### config.mk
export PLATFORM = ihp-sg13g2
export DESIGN_NAME = smsdac_tree_encoder
export DESIGN_NICKNAME = d
export VERILOG_FILES = /design/src/rtl/smsdac_pkg.sv /design/src/rtl/smsdac_switch_block.sv /design/src/rtl/smsdac_tree_encoder.sv
export SDC_FILE = /design/constraint.sdc
export NUM_CORES = 1
export LEC_CHECK = 0
export BUFFER_PORTS_ARGS = -buffer_cell sg13g2_buf_2
export CORE_MARGIN = 20
export CORE_UTILIZATION = 35
export DETAILED_ROUTE_END_ITERATION = 8
export GPL_ROUTABILITY_DRIVEN = 0
export HOLD_SLACK_MARGIN = 0.06
export PLACE_DENSITY = 0.57
export SLEW_MARGIN = 15
export SYNTH_ARGS = -nofsm -noshare
export SYNTH_HDL_FRONTEND = slang
export SYNTH_SLANG_ARGS = --single-unit
### constraint.sdc
create_clock -name clk -period 1.9 [get_ports clk]
set_clock_uncertainty 0.05 [all_clocks]
set_input_delay 0.38 -clock clk [delete_from_list [all_inputs] [get_ports clk]]
set_output_delay 0.38 -clock clk [all_outputs]
set_load 0.02 [all_outputs]
### src/rtl/smsdac_pkg.sv
// smsdac_pkg: shared constants, types and helpers for the tree-structured
// mismatch-shaping encoder (mode codes, dither LFSR taps, node split math).
package smsdac_pkg;

    // Shaping mode codes; 2'd3 behaves exactly like MODE_SHAPE1.
    localparam logic [1:0] MODE_FIXED      = 2'd0;
    localparam logic [1:0] MODE_SHAPE1     = 2'd1;
    localparam logic [1:0] MODE_RAND       = 2'd2;
    localparam logic [1:0] MODE_SHAPE1_ALT = 2'd3;

    // 16-bit Fibonacci LFSR, polynomial x^16+x^14+x^13+x^11.
    // With a right shift the feedback taps land on bits 0, 2, 3 and 5.
    localparam int          LFSR_W    = 16;
    localparam logic [15:0] LFSR_TAPS = 16'h002D;

    // Working width of the split helper; tree depth must stay at or below 15.
    localparam int SPLIT_W = 16;

    // Split sign applied at a node: top = (x+s)/2, bottom = (x-s)/2.
    typedef enum logic [1:0] {
        SIGN_ZERO = 2'd0,
        SIGN_POS  = 2'd1,
        SIGN_NEG  = 2'd2
    } sign_e;

    typedef struct packed {
        logic [SPLIT_W-1:0] top;
        logic [SPLIT_W-1:0] bottom;
    } split_t;

    // Split x into its two halves. For odd x the extra unit goes to the
    // top child when s is positive and to the bottom child when negative;
    // even x is only ever split with SIGN_ZERO.
    function automatic split_t split_node(input logic [SPLIT_W-1:0] x,
                                          input sign_e s);
        split_t             r;
        logic [SPLIT_W-1:0] half;
        half     = x >> 1;
        r.top    = half + SPLIT_W'(s == SIGN_POS);
        r.bottom = half + SPLIT_W'(s == SIGN_NEG);
        return r;
    endfunction

    // One LFSR advance: feedback enters at the MSB, register shifts right.
    function automatic logic [LFSR_W-1:0] lfsr_next(input logic [LFSR_W-1:0] l);
        return {^(l & LFSR_TAPS), l[LFSR_W-1:1]};
    endfunction

endpackage

### src/rtl/smsdac_switch_block.sv
// smsdac_switch_block: one node of the encoder tree. Splits an input count
// over 2^K elements into top/bottom halves, choosing where an odd unit goes
// from the shaping mode, its own toggle state, or a dither bit.
module smsdac_switch_block
    import smsdac_pkg::*;
#(
    parameter int K = 1
) (
    input  logic         clk,
    input  logic         rst_n,
    input  logic         en,
    input  logic [1:0]   mode,
    input  logic         rnd,
    input  logic [K:0]   x,
    output logic [K-1:0] top,
    output logic [K-1:0] bottom
);

    logic   state;
    sign_e  sgn;
    split_t sp;
    logic   unused_split_bits;

    // Choose the split sign; only odd inputs carry a nonzero sign.
    always_comb begin
        sgn = SIGN_ZERO;
        if (x[0]) begin
            case (mode)
                MODE_FIXED: sgn = SIGN_POS;
                MODE_RAND:  sgn = rnd ? SIGN_POS : SIGN_NEG;
                default:    sgn = state ? SIGN_NEG : SIGN_POS;
            endcase
        end
    end

    // Apply the split; halves of a (K+1)-bit count always fit in K bits.
    always_comb begin
        sp     = split_node(SPLIT_W'(x), sgn);
        top    = sp.top[K-1:0];
        bottom = sp.bottom[K-1:0];
    end

    assign unused_split_bits = ^{sp.top[SPLIT_W-1:K], sp.bottom[SPLIT_W-1:K]};

    // First-order shaping state: flips each time an accepted odd input
    // is split in a shaping mode, so odd units alternate top/bottom.
    always_ff @(posedge clk) begin
        if (!rst_n) begin
            state <= 1'b0;
        end else if (en && x[0] &&
                     (mode == MODE_SHAPE1 || mode == MODE_SHAPE1_ALT)) begin
            state <= ~state;
        end
    end

endmodule

### src/rtl/smsdac_tree_encoder.sv
// smsdac_tree_encoder: converts a sampled code (0..2^DEPTH, saturating) into
// 2^DEPTH registered unit-element enables through a binary tree of switch
// blocks. Owns input saturation, the dither LFSR and the output register.
// Handshake: a sample is taken on every rising edge where sample_valid is
// high (no backpressure); the matching elem appears one edge later with a
// single-cycle elem_valid pulse, and elem holds its value otherwise.
module smsdac_tree_encoder
    import smsdac_pkg::*;
#(
    parameter int          DEPTH     = 3,
    parameter logic [15:0] LFSR_SEED = 16'hACE1,
    localparam int         NE        = 1 << DEPTH,
    localparam int         CW        = DEPTH + 1
) (
    input  logic          clk,
    input  logic          rst_n,
    input  logic          sample_valid,
    input  logic [CW-1:0] code,
    input  logic [1:0]    mode,
    output logic [NE-1:0] elem,
    output logic          elem_valid
);

    // Bit offset of tree level l in the flat bus. Level l holds 2^l counts,
    // each (DEPTH-l+1) bits wide; level DEPTH is the 1-bit leaf level.
    function automatic int lvl_off(input int l);
        int o;
        o = 0;
        for (int m = 0; m < l; m++) begin
            o += (1 << m) * (DEPTH - m + 1);
        end
        return o;
    endfunction

    localparam int BUS_W    = lvl_off(DEPTH + 1);
    localparam int LEAF_OFF = lvl_off(DEPTH);

    logic [BUS_W-1:0]  tree_bus;
    logic [CW-1:0]     code_sat;
    logic [NE-1:0]     leaf_elem;
    logic [LFSR_W-1:0] lfsr;

    // Codes above the element count clamp to "all elements on".
    always_comb begin
        code_sat = (code > CW'(NE)) ? CW'(NE) : code;
    end

    assign tree_bus[CW-1:0] = code_sat;

    // Tree nodes in heap order: node (lvl, j) has heap index 2^lvl-1+j;
    // its top child is (lvl+1, 2j) and bottom child (lvl+1, 2j+1).
    for (genvar lvl = 0; lvl < DEPTH; lvl++) begin : g_lvl
        for (genvar j = 0; j < (1 << lvl); j++) begin : g_node
            localparam int K     = DEPTH - lvl;
            localparam int X_OFF = lvl_off(lvl) + j * (K + 1);
            localparam int T_OFF = lvl_off(lvl + 1) + (2 * j) * K;
            localparam int B_OFF = T_OFF + K;
            localparam int HEAP  = (1 << lvl) - 1 + j;

            smsdac_switch_block #(
                .K(K)
            ) u_node (
                .clk    (clk),
                .rst_n  (rst_n),
                .en     (sample_valid),
                .mode   (mode),
                .rnd    (lfsr[HEAP % LFSR_W]),
                .x      (tree_bus[X_OFF +: K + 1]),
                .top    (tree_bus[T_OFF +: K]),
                .bottom (tree_bus[B_OFF +: K])
            );
        end
    end

    // Leftmost leaf in heap order is the topmost element.
    for (genvar c = 0; c < NE; c++) begin : g_leaf
        assign leaf_elem[NE-1-c] = tree_bus[LEAF_OFF + c];
    end

    // Output register, valid pulse and dither LFSR; nodes see the
    // pre-advance LFSR value for the sample being accepted.
    always_ff @(posedge clk) begin
        if (!rst_n) begin
            elem       <= '0;
            elem_valid <= 1'b0;
            lfsr       <= LFSR_SEED;
        end else begin
            elem_valid <= sample_valid;
            if (sample_valid) begin
                elem <= leaf_elem;
                lfsr <= lfsr_next(lfsr);
            end
        end
    end

endmodule

**Yosys cells after proc, flatten, opt, wreduce, memory -nomap -nowiden**

Index checks and enable logic that the tools add are counted.

- Bits in registers: 32
- Input bits: 9
- Output and inout bits: 9
- Word-level logic and storage cells: 95

- $add $sub $neg: 14
- $lt $le $gt $ge: 1
- Eq/ne operators: 17
- Muxes and demuxes: 29
- Bitwise gates (word level): 7
- Reductions and logical operators: 17

Operators by type and width:

| kind | number |
|---|---|
| $mux 2 | 21 |
| $pmux 2 s2 | 7 |
| $eq 2x2->1 const B | 9 |
| $eq 2x1->1 const B | 8 |
| $reduce_xor 16->1 | 1 |
| $logic_and 1x1->1 | 14 |
| $add 1x1->1 | 8 |
| $add 2x1->2 | 4 |
| $not 1->1 | 7 |
| $add 3x1->3 | 2 |
| $gt 4x4->1 const B | 1 |
| $mux 4 | 1 |
| $logic_not 2->1 | 1 |
| $logic_or 1x1->1 | 1 |

**Longest topological paths before layout**

Gate-level depths: netlist of run 1.

- Word-level depth: 11
- Depth in mapped cells: 8
- Mapped depth without buffers: 6

**Cells and area by module**

From an unflattened synthesis of run 1, not the netlist that was laid out.

- Cell total of the unflattened synthesis: 228
- Area, all modules: 3750.3 um^2

Modules (own cells, without submodules):

| module | instances | cells each | area an instance (um^2) | seq. area each (um^2) |
|---|---|---|---|---|
| smsdac_tree_encoder | 1 | 95 | 2119.2 | 1224.7 |
| smsdac_switch_block at g_lvl[2].g_node[0].u_node ... | 4 | 15 | 188.7 | 49.0 |
| smsdac_switch_block at g_lvl[1].g_node[0].u_node ... | 2 | 25 | 303.0 | 49.0 |
| smsdac_switch_block at g_lvl[0].g_node[0].u_node | 1 | 23 | 270.3 | 49.0 |

**Least setup slack after synthesis of run 1**

OpenSTA, ideal clock, no wires.

- Path type: in2reg
- Start point: input port mode[0]
- End point: register g_lvl[2].g_node[1].u_node.state
- Setup time: 0.118 ns
- Arrival: 1.284 ns
- Data required time: 1.732 ns
- Path slack: 0.448 ns
- Cell stages on the path: 7
- Buffers on the path: 1
- Cell sequence: buf_8 nor2b_2 a221oi_1 xnor2_1 or3_1 nand4_1 mux2_1

- Cells in the longest elaborated chain, start to end: 10
- Elaborated cells on any way between the ends: 15
- Classes of those cells: add/sub (2); eq/ne (5); mux (4); reduce/logical (4)

RTL lines:

| element | line | RTL |
|---|---|---|
| start: declaration | smsdac_tree_encoder.sv:19 | `input logic [1:0] mode,` |
| $eq 2x2->1 / $logic_not 2->1 (equally long branches) | smsdac_switch_block.sv:28 | `case (mode)` |
| $pmux 2 s2 | smsdac_switch_block.sv:28 |  |
| $mux 2 | smsdac_switch_block.sv:27 | `if (x[0]) begin` |
| $eq 2x1->1 | smsdac_pkg.sv:39 | `r.top = half + SPLIT_W'(s == SIGN_POS);` |
| $add 3x1->3 | smsdac_pkg.sv:39 |  |
| $mux 2 | smsdac_switch_block.sv:27 |  |
| $eq 2x2->1 | smsdac_pkg.sv:40 | `r.bottom = half + SPLIT_W'(s == SIGN_NEG);` |
| $add 2x1->2 | smsdac_pkg.sv:40 |  |
| $logic_and 1x1->1 | smsdac_switch_block.sv:50 | `end else if (en && x[0] &&` |
| $logic_and 1x1->1 (*) | smsdac_switch_block.sv:50 |  |
| end signal: assignment | smsdac_switch_block.sv:52 | `state <= ~state;` |
| end: declaration | smsdac_switch_block.sv:19 | `logic state;` |

Mark *: on every way between the ends. The rest lies on a longest branch, timed or not.
A chain may end at the register's enable or synchronous reset.

**Worst setup path after layout of run 1**

- Start point: input port mode[1]
- End point: register g_lvl[2].g_node[1].u_node.state

Same word-level chain as after synthesis.

==> results.sh, run 1 <==
export IMPL_reg2reg_slack_ps=470
export IMPL_critPathSlowestCell="a221oi_1"
export IMPL_layout_drive_gt1_share=0.09747
export IMPL_tapCellCount=0
export IMPL_critPathLaunchType="primary input"
export IMPL_netSwitchingFraction=0.1825
export IMPL_yosysWarnings=1
export IMPL_irDropWorstVdd_mv=2.621
export IMPL_finalWirelength_um=5578
export IMPL_whs_path_depth=2
export IMPL_worstSetupPathType="in2reg"
export IMPL_cts_tree="built"
export IMPL_post_route_drc_count=0
export IMPL_worstHoldStart="lfsr[8]$_SDFFE_PN0P_"
export IMPL_rr_worst_depth=6
export IMPL_postCtsHoldBufs=0
export IMPL_clk_pin_slew_ps=40
export IMPL_grt_overflow=0
export IMPL_pwr_share_seq=0.662
export IMPL_netlist_instances=218
export IMPL_worstHoldEndpoint="lfsr[7]$_SDFFE_PN1P_"
export IMPL_status="complete, no violations"
export IMPL_power_switching_uw=266.0
export IMPL_areaGrowthSynthToFinish_pct=14.88
export IMPL_grt_pass1_wl_um=9525
export IMPL_cts_root_buf="buf_4"
export IMPL_antenna_found_initial=0
export IMPL_avgRoutedWirePerCell_um=20.14
export IMPL_clk_latency_ps=220
export IMPL_layout_nets=288
export IMPL_grt_pass1_vias=1626
export IMPL_path_max_fanout=8
export IMPL_yosys_cell_types_count=27
export IMPL_via_count=1536
export IMPL_final_util=0.4208
export IMPL_r2r_start="lfsr[0]$_SDFFE_PN1P_"
export IMPL_die_height_um=138.4
export IMPL_port_buffers=17
export IMPL_ys_top_cells_by_area="dfrbpq_1 46%, mux2_1 6.4%, and2_1 5.1%, nand2_1 4.9%, a21oi_1 4.6%"
export IMPL_worst_pin_slew_ps=388.3
export IMPL_postCtsResizedCells=0
export IMPL_final_max_slew_viol_count=0
export IMPL_synth_top_area_frac=0.4625
export IMPL_rr_endpoint="g_lvl[2].g_node[1].u_node.state$_SDFFE_PN0P_"
export IMPL_grt_total_usage=0.04403
export IMPL_cts_setup_buffers=0
export IMPL_path_cells="buf_2 > nor2b_2 > a221oi_1 > xnor2_1 > or3_1 > nand4_1 > mux2_1"
export IMPL_final_setup_tns_ps=0
export IMPL_timing_fmax_ghz=0.6546
export IMPL_die_w_um=138.4
export IMPL_ioPinCount=18
export IMPL_viasPerCell=5.545
export IMPL_cts_sinks=32
export IMPL_hold_class="reg2reg"
export IMPL_min_period_ps=1528
export IMPL_post_route_period_util=0.8041
export IMPL_rsz0062_at_grt="no"
export IMPL_combPwrFrac=0.111
export IMPL_intPower_uw=1191
export IMPL_htree_levels=3
export IMPL_end_kind="register"
export IMPL_antenna_left=0
export IMPL_clkPwrFrac=0.227
export IMPL_crit_required_ps=1960
export IMPL_drt_iter0_drc=75
export IMPL_synth_seq_cells=32
export IMPL_syn_area_um2=3389
export IMPL_ys_seq_area_frac=0.4625
export IMPL_dp_hpwl_um=4291
export IMPL_cts_buffers=9
export IMPL_initial_core_util=0.3663
export IMPL_critical_path_startpoint="mode[1]"
export IMPL_drv_fanout=0
export IMPL_setup_viol=0
export IMPL_cts_buffer_depth=2
export IMPL_max_cap_viol_count=0
export IMPL_power_density_nw_per_um2=374.2
export IMPL_cp_arrival_ps=1580
export IMPL_yosys_area_top_type="dfrbpq_1"
export IMPL_hold_viol=0
export IMPL_total_leakage_power_uw=0.3478
export IMPL_critPathMaxStageDelay_ps=340
export IMPL_n_antenna_cell=0
export IMPL_rows=25
export IMPL_drtPass1Iterations=4
export IMPL_grt_max_degree=9
export IMPL_max_slew_margin_rel=0.8451
export IMPL_avgSynthCellArea_um2=15.55
export IMPL_core_um2=9253
export IMPL_die_area_um2=19160
## worst max-delay path, delay by kind of cell
kind,cells,cell delay [ps]
AOI/OAI and AO/OA,1,340
xor gates and xnor gates,1,230
buffers and inverters,1,100
muxes,1,160
and+or+nand+nor,3,380
## worst max path at each step
stage | cells past startpoint | slack [ps] | end
after floorplan | 7 | 450 | g_lvl[2].g_node[1].u_node.state$_SDFFE_PN0P_
after global placement | 7 | 240 | g_lvl[2].g_node[2].u_node.state$_SDFFE_PN0P_
after detailed placement | 7 | 200 | g_lvl[2].g_node[1].u_node.state$_SDFFE_PN0P_
after CTS | 7 | 430 | g_lvl[2].g_node[1].u_node.state$_SDFFE_PN0P_
after global routing | 7 | 320 | g_lvl[2].g_node[1].u_node.state$_SDFFE_PN0P_
final | 7 | 370 | g_lvl[2].g_node[1].u_node.state$_SDFFE_PN0P_
## layout make-up
cell class / instances / area [um2]
clock buffer: 9 / 130.6
fill: 590 / 5360
inverter: 5 / 27.22
multi-input combinational: 167 / 1673
sequential: 32 / 1568
tie: 32 / 232.2
timing repair buffer: 32 / 263.1
## power by group through the flow
stage                     Clock [uW]  Sequential [uW]  Combinational (uW)
after floorplan                    0              977                 114
after global placement             0              974                 161
after detailed placement           0              975                 161
after CTS                        345              965                 162
after global routing             371              968                 182
final                            330              965                 162
## cells in the mapped netlist
master and number:
dfrbpq_1 32, nand2_1 23, and2_1 19, a21oi_1 17, o21ai_1 16, nor2_1 14, mux2_1 12, nand3_1 12
nand2b_1 11, buf_1 10, nor2b_1 9, xnor2_1 6, inv_1 5, a21o_1 4, a221oi_1 4, a22oi_1 4
nand4_1 3, or2_1 3, xor2_1 3, buf_2 2, nand3b_1 2, nor3_1 2, and3_1 1, buf_8 1
nor2b_2 1, or3_1 1, tiehi 1
## flip-flops by register name, indices dropped and copies added (netlist names)
| name | count |
|---|---|
| lfsr | 16 |
| g_lvl.g_node.u_node.state | 7 |
| elem | 8 |
| elem_valid | 1 |
## logic make-up (layout without fill, tap and decap cells)
group,after synthesis,after routing,share of synthesized area
multiplexers,12,12,0.06424
AND/OR/NAND/NOR,101,101,0.2575
XOR/XNOR,9,9,0.03855
AO/OA/AOI/OAI,45,45,0.1333
flip-flops,32,32,0.4625
other,1,32,0.002141
buffers and inverters,18,46,0.04176
## layer usage
layer / wire length (um) / GRT usage / up-vias
Metal2: 2988 / 0.1106 / 667
Metal5: 0 / 0 / -
Metal1: - / - / 852
Metal4: 57 / 0 / 0
Metal3: 2532 / 0.07039 / 17
## metrics by stage
stage          std cells  cell area, um2  hold WS (ps)  worst slack, ps  power, uW
4_1_cts              277            3894         270.0            430.1       1472
2_1_floorplan        249            3614         240.7            448.2       1091
3_5_place_dp         268            3763         260.3            196.8       1136
3_3_place_gp         268            3763         258.8            242.6       1135
5_1_grt              277            3894         293.8            319.7       1521
6_report             277            3894         269.0            372.3       1457
## layout by cell type (no fill, tap or decap)
cell type / count
a22oi_1: 4
nand2b_1: 11
a21oi_1: 17
tiehi: 32
nor2b_1: 9
a21o_1: 4
or2_1: 3
nor2b_2: 1
xnor2_1: 6
buf_4: 9
dfrbpq_1: 32
mux2_1: 12
o21ai_1: 16
a221oi_1: 4
and3_1: 1
inv_1: 5
and2_1: 19
nand3b_1: 2
buf_2: 17
nor2_1: 14
nand2_1: 23
nor3_1: 2
xor2_1: 3
buf_1: 15
or3_1: 1
nand4_1: 3
nand3_1: 12
Power figures use the tool's default switching activity.
==> run 2, diff against run 1 <==
--- a/config.mk
+++ b/config.mk
@@ -5,13 +5,14 @@
 export SDC_FILE = /design/constraint.sdc
 export NUM_CORES = 1
 export LEC_CHECK = 0
+export ABC_AREA = 1
 export BUFFER_PORTS_ARGS = -buffer_cell sg13g2_buf_2
 export CORE_MARGIN = 20
 export CORE_UTILIZATION = 35
 export DETAILED_ROUTE_END_ITERATION = 8
 export GPL_ROUTABILITY_DRIVEN = 0
 export HOLD_SLACK_MARGIN = 0.06
-export PLACE_DENSITY = 0.57
+export PLACE_DENSITY = 0.6
 export SLEW_MARGIN = 15
 export SYNTH_ARGS = -nofsm -noshare
 export SYNTH_HDL_FRONTEND = slang
==> constraint.sdc (replaced) <==
create_clock -name clk -period 1.35 [get_ports clk]
set_clock_uncertainty 0.05 [all_clocks]
set_input_delay 0.27 -clock clk [delete_from_list [all_inputs] [get_ports clk]]
set_output_delay 0.27 -clock clk [all_outputs]
set_load 0.02 [all_outputs]
==> run 2 against run 1 <==
Compared with the run above: die area is 6.4% lower; total power is 39% higher; non-clock buffer count is 11 higher; critical path type is now reg2reg; largest power group unchanged; highest routed layer unchanged.
==> results.sh, run 2 <==
export IMPL_final_setup_tns_ps=0
export IMPL_crit_path_end="g_lvl[2].g_node[2].u_node.state$_SDFFE_PN0P_"
export IMPL_irDropWorstVdd_mv=2.956
export IMPL_largestRegisters="lfsr x16, elem x8, g_lvl.g_node.u_node.state x7"
export IMPL_path_cells="inv_2 > nand3_1 > nand2_2 > nand3_1 > xnor2_1 > nand2_2 > nand3_1 > nand2_1 > nor2b_2"
export IMPL_final_max_slew_viol_count=0
export IMPL_port_buffers=17
export IMPL_dominantRegCellSynth="dfrbpq_1"
export IMPL_hold_class="in2reg"
export IMPL_die_w_um=133.9
export IMPL_post_place_cells=265
export IMPL_clk_pin_slew_ps=40
export IMPL_fillers=536
export IMPL_reg2reg_slack_ps=60
export IMPL_setup_viol=0
export IMPL_ys_seq_area_frac=0.5080
export IMPL_end_kind="register"
export IMPL_ys_top_cells_by_count="32 x dfrbpq_1, 28 x a21oi_1, 24 x o21ai_1"
export IMPL_largest_reg_flops=16
export IMPL_dp_hpwl_um=3991
export IMPL_cts_root_buf="buf_4"
export IMPL_rr_endpoint="g_lvl[2].g_node[2].u_node.state$_SDFFE_PN0P_"
export IMPL_power_uw=2022
export IMPL_cts_buffers=9
export IMPL_yosys_area_top_type="dfrbpq_1"
export IMPL_worstSetupPathType="reg2reg"
export IMPL_max_slew_margin_rel=0.9147
export IMPL_worst_pin_slew_ps=213.8
export IMPL_drtPass1Iterations=4
export IMPL_syn_area_um2=3086
export IMPL_critPathLaunchType="register"
export IMPL_netlist_instances=204
export IMPL_path_max_fanout=5
export IMPL_avgSynthCellArea_um2=15.13
export IMPL_antenna_found_initial=0
export IMPL_max_cap_viol_count=0
export IMPL_ioPinCount=18
export IMPL_cp_common_cell="nand3_1"
export IMPL_synth_top_area_frac=0.5080
export IMPL_total_leakage_power_uw=0.3119
export IMPL_power_density_nw_per_um2=545.2
export IMPL_tapCellCount=0
export IMPL_rsz0062_at_grt="no"
export IMPL_r2r_start="lfsr[0]$_SDFFE_PN1P_"
export IMPL_hold_ws_ps=189.9
export IMPL_synth_seq_cells=32
export IMPL_cts_tree="built"
export IMPL_layout_commonest_cell="tiehi"
export IMPL_post_route_period_util=0.9551
export IMPL_cts_sinks=32
export IMPL_grt_pass1_vias=1406
export IMPL_die_height_um=133.9
export IMPL_htree_levels=3
export IMPL_grt_overflow=0
export IMPL_avgRoutedWirePerCell_um=18.30
export IMPL_yosys_cell_types_count=27
export IMPL_cp_buffers_inverters=1
export IMPL_layout_drive_gt1_share=0.1691
export IMPL_crit_required_ps=1400
export IMPL_layout_common_cells="32 x tiehi, 30 x dfrbpq_1, 28 x a21oi_1"
export IMPL_crit_family="simple AND/OR/NAND/NOR gates"
export IMPL_postCtsHoldBufs=0
export IMPL_clk_latency_ps=220
export IMPL_timing_fmax_ghz=0.7755
export IMPL_finalWirelength_um=5087
export IMPL_core_um2=8491
export IMPL_drt_iter0_drc=44
export IMPL_grt_total_usage=0.04342
export IMPL_die_area_um2=17930
export IMPL_grt_pass1_wl_um=8236
export IMPL_initial_core_util=0.3635
export IMPL_cp_arrival_ps=1340
export IMPL_top_register="lfsr"
export IMPL_layout_nets=289
export IMPL_synth_most_common_cell="dfrbpq_1"
export IMPL_rr_worst_depth=9
export IMPL_yosysWarnings=1
export IMPL_critical_path_startpoint="lfsr[0]$_SDFFE_PN1P_"
export IMPL_n_antenna_cell=0
export IMPL_areaGrowthSynthToFinish_pct=20.16
export IMPL_drv_fanout=0
export IMPL_cts_buffer_depth=2
export IMPL_min_period_ps=1289
export IMPL_grt_max_degree=9
export IMPL_viasPerCell=5.068
export IMPL_post_route_drc_count=0
export IMPL_via_count=1409
export IMPL_crit_cells=9
export IMPL_layout_cells_non_filler=278
export IMPL_status="complete, no violations"
export IMPL_hold_viol=0
export IMPL_ys_top_cells_by_area="dfrbpq_1 51%, a21oi_1 8.2%, o21ai_1 7.1%, nand2_1 4.5%, inv_1 4.1%"
export IMPL_critPathMaxStageDelay_ps=200
export IMPL_rows=24
export IMPL_critPathSlowestCell="nand3_1"
export IMPL_antenna_left=0
[run 2: metrics by stage]
step | util | setup slack (ps) | area, um2
6_report | 0.4368 | 60.56 | 3709
5_1_grt | 0.4368 | 0.8091 | 3709
4_1_cts | 0.4318 | 57.19 | 3667
3_5_place_dp | 0.4165 | -63.30 | 3536
3_3_place_gp | 0.4165 | -27.25 | 3536
2_1_floorplan | - | 84.21 | 3311
[run 2: layout make-up]
cell class,count,area [um2],area share
inverter,25,145.2,0.03914
tie,32,232.2,0.06262
sequential,32,1571,0.4237
clock buffer,9,130.6,0.03523
multi-input combinational,137,1277,0.3444
timing repair buffer,43,352.0,0.09491
[run 2: tightest hold or removal path, delay by kind of cell]
family | cells | cell delay [ps]
buf+inv | 1 | 80
simple gates | 2 | 80
[run 2: repair_timing]
item / CTS / global route
setup buffers: 0 / 4
resized for setup: 0 / 3
endpoints found under the setup margin: 0 / 8
endpoints found under the hold margin: 0 / 0
[run 2: how the worst min path moves through the flow]
stage / startpoint / depth (start not counted) / to
after floorplan: lfsr[11]$_SDFFE_PN1P_ / 2 / lfsr[11]$_SDFFE_PN1P_
after global placement: lfsr[15]$_SDFFE_PN1P_ / 2 / lfsr[14]$_SDFFE_PN0P_
after detailed placement: lfsr[15]$_SDFFE_PN1P_ / 2 / lfsr[14]$_SDFFE_PN0P_
after CTS: rst_n / 3 / g_lvl[2].g_node[3].u_node.state$_SDFFE_PN0P_
after global routing: rst_n / 3 / g_lvl[2].g_node[3].u_node.state$_SDFFE_PN0P_
final: rst_n / 3 / g_lvl[2].g_node[3].u_node.state$_SDFFE_PN0P_
[run 2: kinds of logic (layout without fill, tap and decap cells)]
logic type             count (synthesis)  count (layout)  share of synthesized area
AO/OA/AOI/OAI                         58              58                     0.1740
AND/OR/NAND/NOR                       75              75                     0.2211
buffers and inverters                 34              77                    0.07584
XOR/XNOR                               4               4                    0.01881
flip-flops                            32              32                     0.5080
other                                  1              32                   0.002352
[run 2: power breakdown]
part	internal [uW]	switching, uW	total, uW
logic	83.5	128	212
clock network	243	209	452
registers	1340	21.6	1360
[run 2: per-layer routing]
layer   global-route usage  wire (um)  part of all wire
Metal2              0.1127       2850              0.56
Metal4            0.001606         77             0.015
Metal3             0.06571       2159              0.42
Metal5                   0          0                 0
==> run 3, diff against run 2 <==
--- a/config.mk
+++ b/config.mk
@@ -7,12 +7,13 @@
 export LEC_CHECK = 0
 export ABC_AREA = 1
 export BUFFER_PORTS_ARGS = -buffer_cell sg13g2_buf_2
+export CORE_ASPECT_RATIO = 0.6
 export CORE_MARGIN = 20
-export CORE_UTILIZATION = 35
+export CORE_UTILIZATION = 45
 export DETAILED_ROUTE_END_ITERATION = 8
 export GPL_ROUTABILITY_DRIVEN = 0
 export HOLD_SLACK_MARGIN = 0.06
-export PLACE_DENSITY = 0.6
+export PLACE_DENSITY = 0.72
 export SLEW_MARGIN = 15
 export SYNTH_ARGS = -nofsm -noshare
 export SYNTH_HDL_FRONTEND = slang
==> run 3 against run 2 <==
Compared with the run above: utilization is 14 points higher; sequential share of layout area is 0.12 points higher; register-to-register slack hardly changed; clock-buffer cell count stayed put; maximum frequency hardly changed; non-clock buffer count is 2 lower; global-route usage is 0.87 points higher; combinational power hardly changed; wire length is 4.1% higher; first-iteration DRC count is 89% higher; cell area is 0.39% lower; critical path depth is 2 higher; critical path type unchanged; critical endpoint is now g_lvl[2].g_node[3].u_node.state$_SDFFE_PN0P_; largest cell class unchanged; highest routed layer unchanged.
==> results.sh, run 3 (same netlist as run 2, synthesis figures left out) <==
export IMPL_post_place_cells=260
export IMPL_finalWirelength_um=5294
export IMPL_hold_class="in2reg"
export IMPL_reg2reg_slack_ps=60
export IMPL_antenna_left=0
export IMPL_grt_pass1_vias=1531
export IMPL_rr_endpoint="g_lvl[2].g_node[3].u_node.state$_SDFFE_PN0P_"
export IMPL_clk_pin_slew_ps=40
export IMPL_r2r_start="lfsr[0]$_SDFFE_PN1P_"
export IMPL_grt_max_degree=9
export IMPL_dr_wl_metal4_um=112
export IMPL_port_buffers=17
export IMPL_cts_buffers=9
export IMPL_layout_nets=287
export IMPL_die_height_um=104.2
export IMPL_via_count=1474
export IMPL_cts_tree="built"
export IMPL_drtPass1Iterations=4
export IMPL_min_period_ps=1289
export IMPL_cts_root_buf="buf_4"
export IMPL_irDropWorstVdd_mv=4.841
export IMPL_dr_wl_metal3_um=2523
export IMPL_largest_reg_flops=16
export IMPL_max_cap_viol_count=0
export IMPL_post_route_period_util=0.9552
export IMPL_critPathMaxStageDelay_ps=200
export IMPL_grt_pass1_wl_um=8748
export IMPL_n_antenna_cell=0
export IMPL_rr_worst_depth=11
export IMPL_critPathSlowestCell="dfrbpq_2"
export IMPL_drv_fanout=0
export IMPL_crit_required_ps=1410
export IMPL_cp_buffers_inverters=2
export IMPL_status="complete, no violations"
export IMPL_hold_viol=0
export IMPL_core_um2=6445
export IMPL_top_register="lfsr"
export IMPL_total_leakage_power_uw=0.1874
export IMPL_cp_common_cell="nand3_1"
export IMPL_power_uw=2032
export IMPL_setup_viol=0
export IMPL_post_route_drc_count=0
export IMPL_wl_metal2_um=2658
export IMPL_critical_path_startpoint="lfsr[0]$_SDFFE_PN1P_"
export IMPL_end_kind="register"
export IMPL_ioPinCount=18
export IMPL_max_slew_margin_rel=0.8888
export IMPL_rows=16
export IMPL_path_max_fanout=5
export IMPL_layout_common_cells="32 x tiehi, 31 x dfrbpq_1, 28 x a21oi_1"
export IMPL_htree_levels=3
export IMPL_drt_iter0_drc=83
export IMPL_viasPerCell=5.341
export IMPL_power_density_nw_per_um2=550.1
export IMPL_cp_arrival_ps=1350
export IMPL_crit_family="simple AND/OR/NAND/NOR gates"
export IMPL_die_area_um2=15300
export IMPL_avgRoutedWirePerCell_um=19.18
export IMPL_layout_commonest_cell="tiehi"
export IMPL_final_max_slew_viol_count=0
export IMPL_crit_cells=11
export IMPL_dp_hpwl_um=4099
export IMPL_largestRegisters="lfsr x16, elem x8, g_lvl.g_node.u_node.state x7"
export IMPL_cts_buffer_depth=2
export IMPL_tapCellCount=0
export IMPL_antenna_found_initial=0
export IMPL_timing_fmax_ghz=0.7755
export IMPL_areaGrowthSynthToFinish_pct=19.69
export IMPL_clk_latency_ps=230
export IMPL_layout_cells_non_filler=276
export IMPL_worst_pin_slew_ps=278.9
export IMPL_initial_core_util=0.4789
export IMPL_rsz0062_at_grt="yes"
export IMPL_hold_ws_ps=193.8
export IMPL_grt_total_usage=0.05213
export IMPL_worstSetupPathType="reg2reg"
export IMPL_grt_overflow=0
export IMPL_crit_path_end="g_lvl[2].g_node[3].u_node.state$_SDFFE_PN0P_"
export IMPL_path_cells="inv_4 > nand3_1 > nand2_2 > nand3_1 > buf_1 > nand3_1 > nor2b_1 > nor2b_2 > nand2_2 > nand2b_1 > nor2b_2"
export IMPL_die_w_um=146.9
export IMPL_critPathLaunchType="register"
export IMPL_layout_drive_gt1_share=0.1703
export IMPL_cts_sinks=32
[run 3: changes by cell type in the layout (fill, tap and decap cells not counted), sizes merged]
cell	delta
buf	-2
[run 3: repair_timing]
item / 4_1_cts / 5_1_grt
endpoints found under the setup margin: 0 / 11
setup buffers: 0 / 7
hold buffers: 0 / 0
gates resized for setup: 0 / 4
[run 3: metal layers]
metal   vias to the layer above  global-route usage  share of wire
Metal1                      810                   -              -
Metal2                      637              0.1207           0.50
Metal3                       27             0.09137           0.48
Metal4                        0                   0          0.021
Metal5                        -                   0              0
[run 3: worst min-delay path by stage]
| stage | slack (ps) | start | endpoint | cells past startpoint |
|---|---|---|---|---|
| final | 190 | rst_n | g_lvl[2].g_node[3].u_node.state$_SDFFE_PN0P_ | 3 |
| after global routing | 180 | rst_n | g_lvl[2].g_node[3].u_node.state$_SDFFE_PN0P_ | 3 |
| after CTS | 190 | rst_n | g_lvl[2].g_node[3].u_node.state$_SDFFE_PN0P_ | 3 |
| after detailed placement | 230 | lfsr[11]$_SDFFE_PN1P_ | lfsr[11]$_SDFFE_PN1P_ | 2 |
| after global placement | 240 | lfsr[11]$_SDFFE_PN1P_ | lfsr[11]$_SDFFE_PN1P_ | 2 |
| after floorplan | 220 | lfsr[11]$_SDFFE_PN1P_ | lfsr[11]$_SDFFE_PN1P_ | 2 |
[run 3: per-stage QoR]
stage | worst slack, ps | util | instance area (um2) | TNS [ps]
after global placement | 23.71 | 0.5434 | 3502 | 0
after CTS | 52.24 | 0.5636 | 3632 | 0
after global routing | -40.81 | 0.5732 | 3694 | -145.9
after floorplan | 84.21 | - | 3311 | 0
after detailed placement | -81.85 | 0.5434 | 3502 | -321.8
final | 60.53 | 0.5732 | 3694 | 0
[run 3: worst min-delay path: stages]
cell and delay [ps]:
buf_2 90, nand2_1 60, nor2b_2 30
[run 3: area by class of cell]
| type | count | area (um2) |
|---|---|---|
| Multi-Input combinational cell | 137 | 1281 |
| Fill cell | 371 | 2751 |
| Sequential cell | 32 | 1569 |
| Timing Repair Buffer | 41 | 332.0 |
| Inverter | 25 | 148.8 |
| Clock buffer | 9 | 130.6 |
| Tie cell | 32 | 232.2 |
[run 3: power breakdown]
group | switching [uW] | internal [uW]
Sequential | 22.7 | 1340
Combinational | 131 | 82.0
Clock | 217 | 243
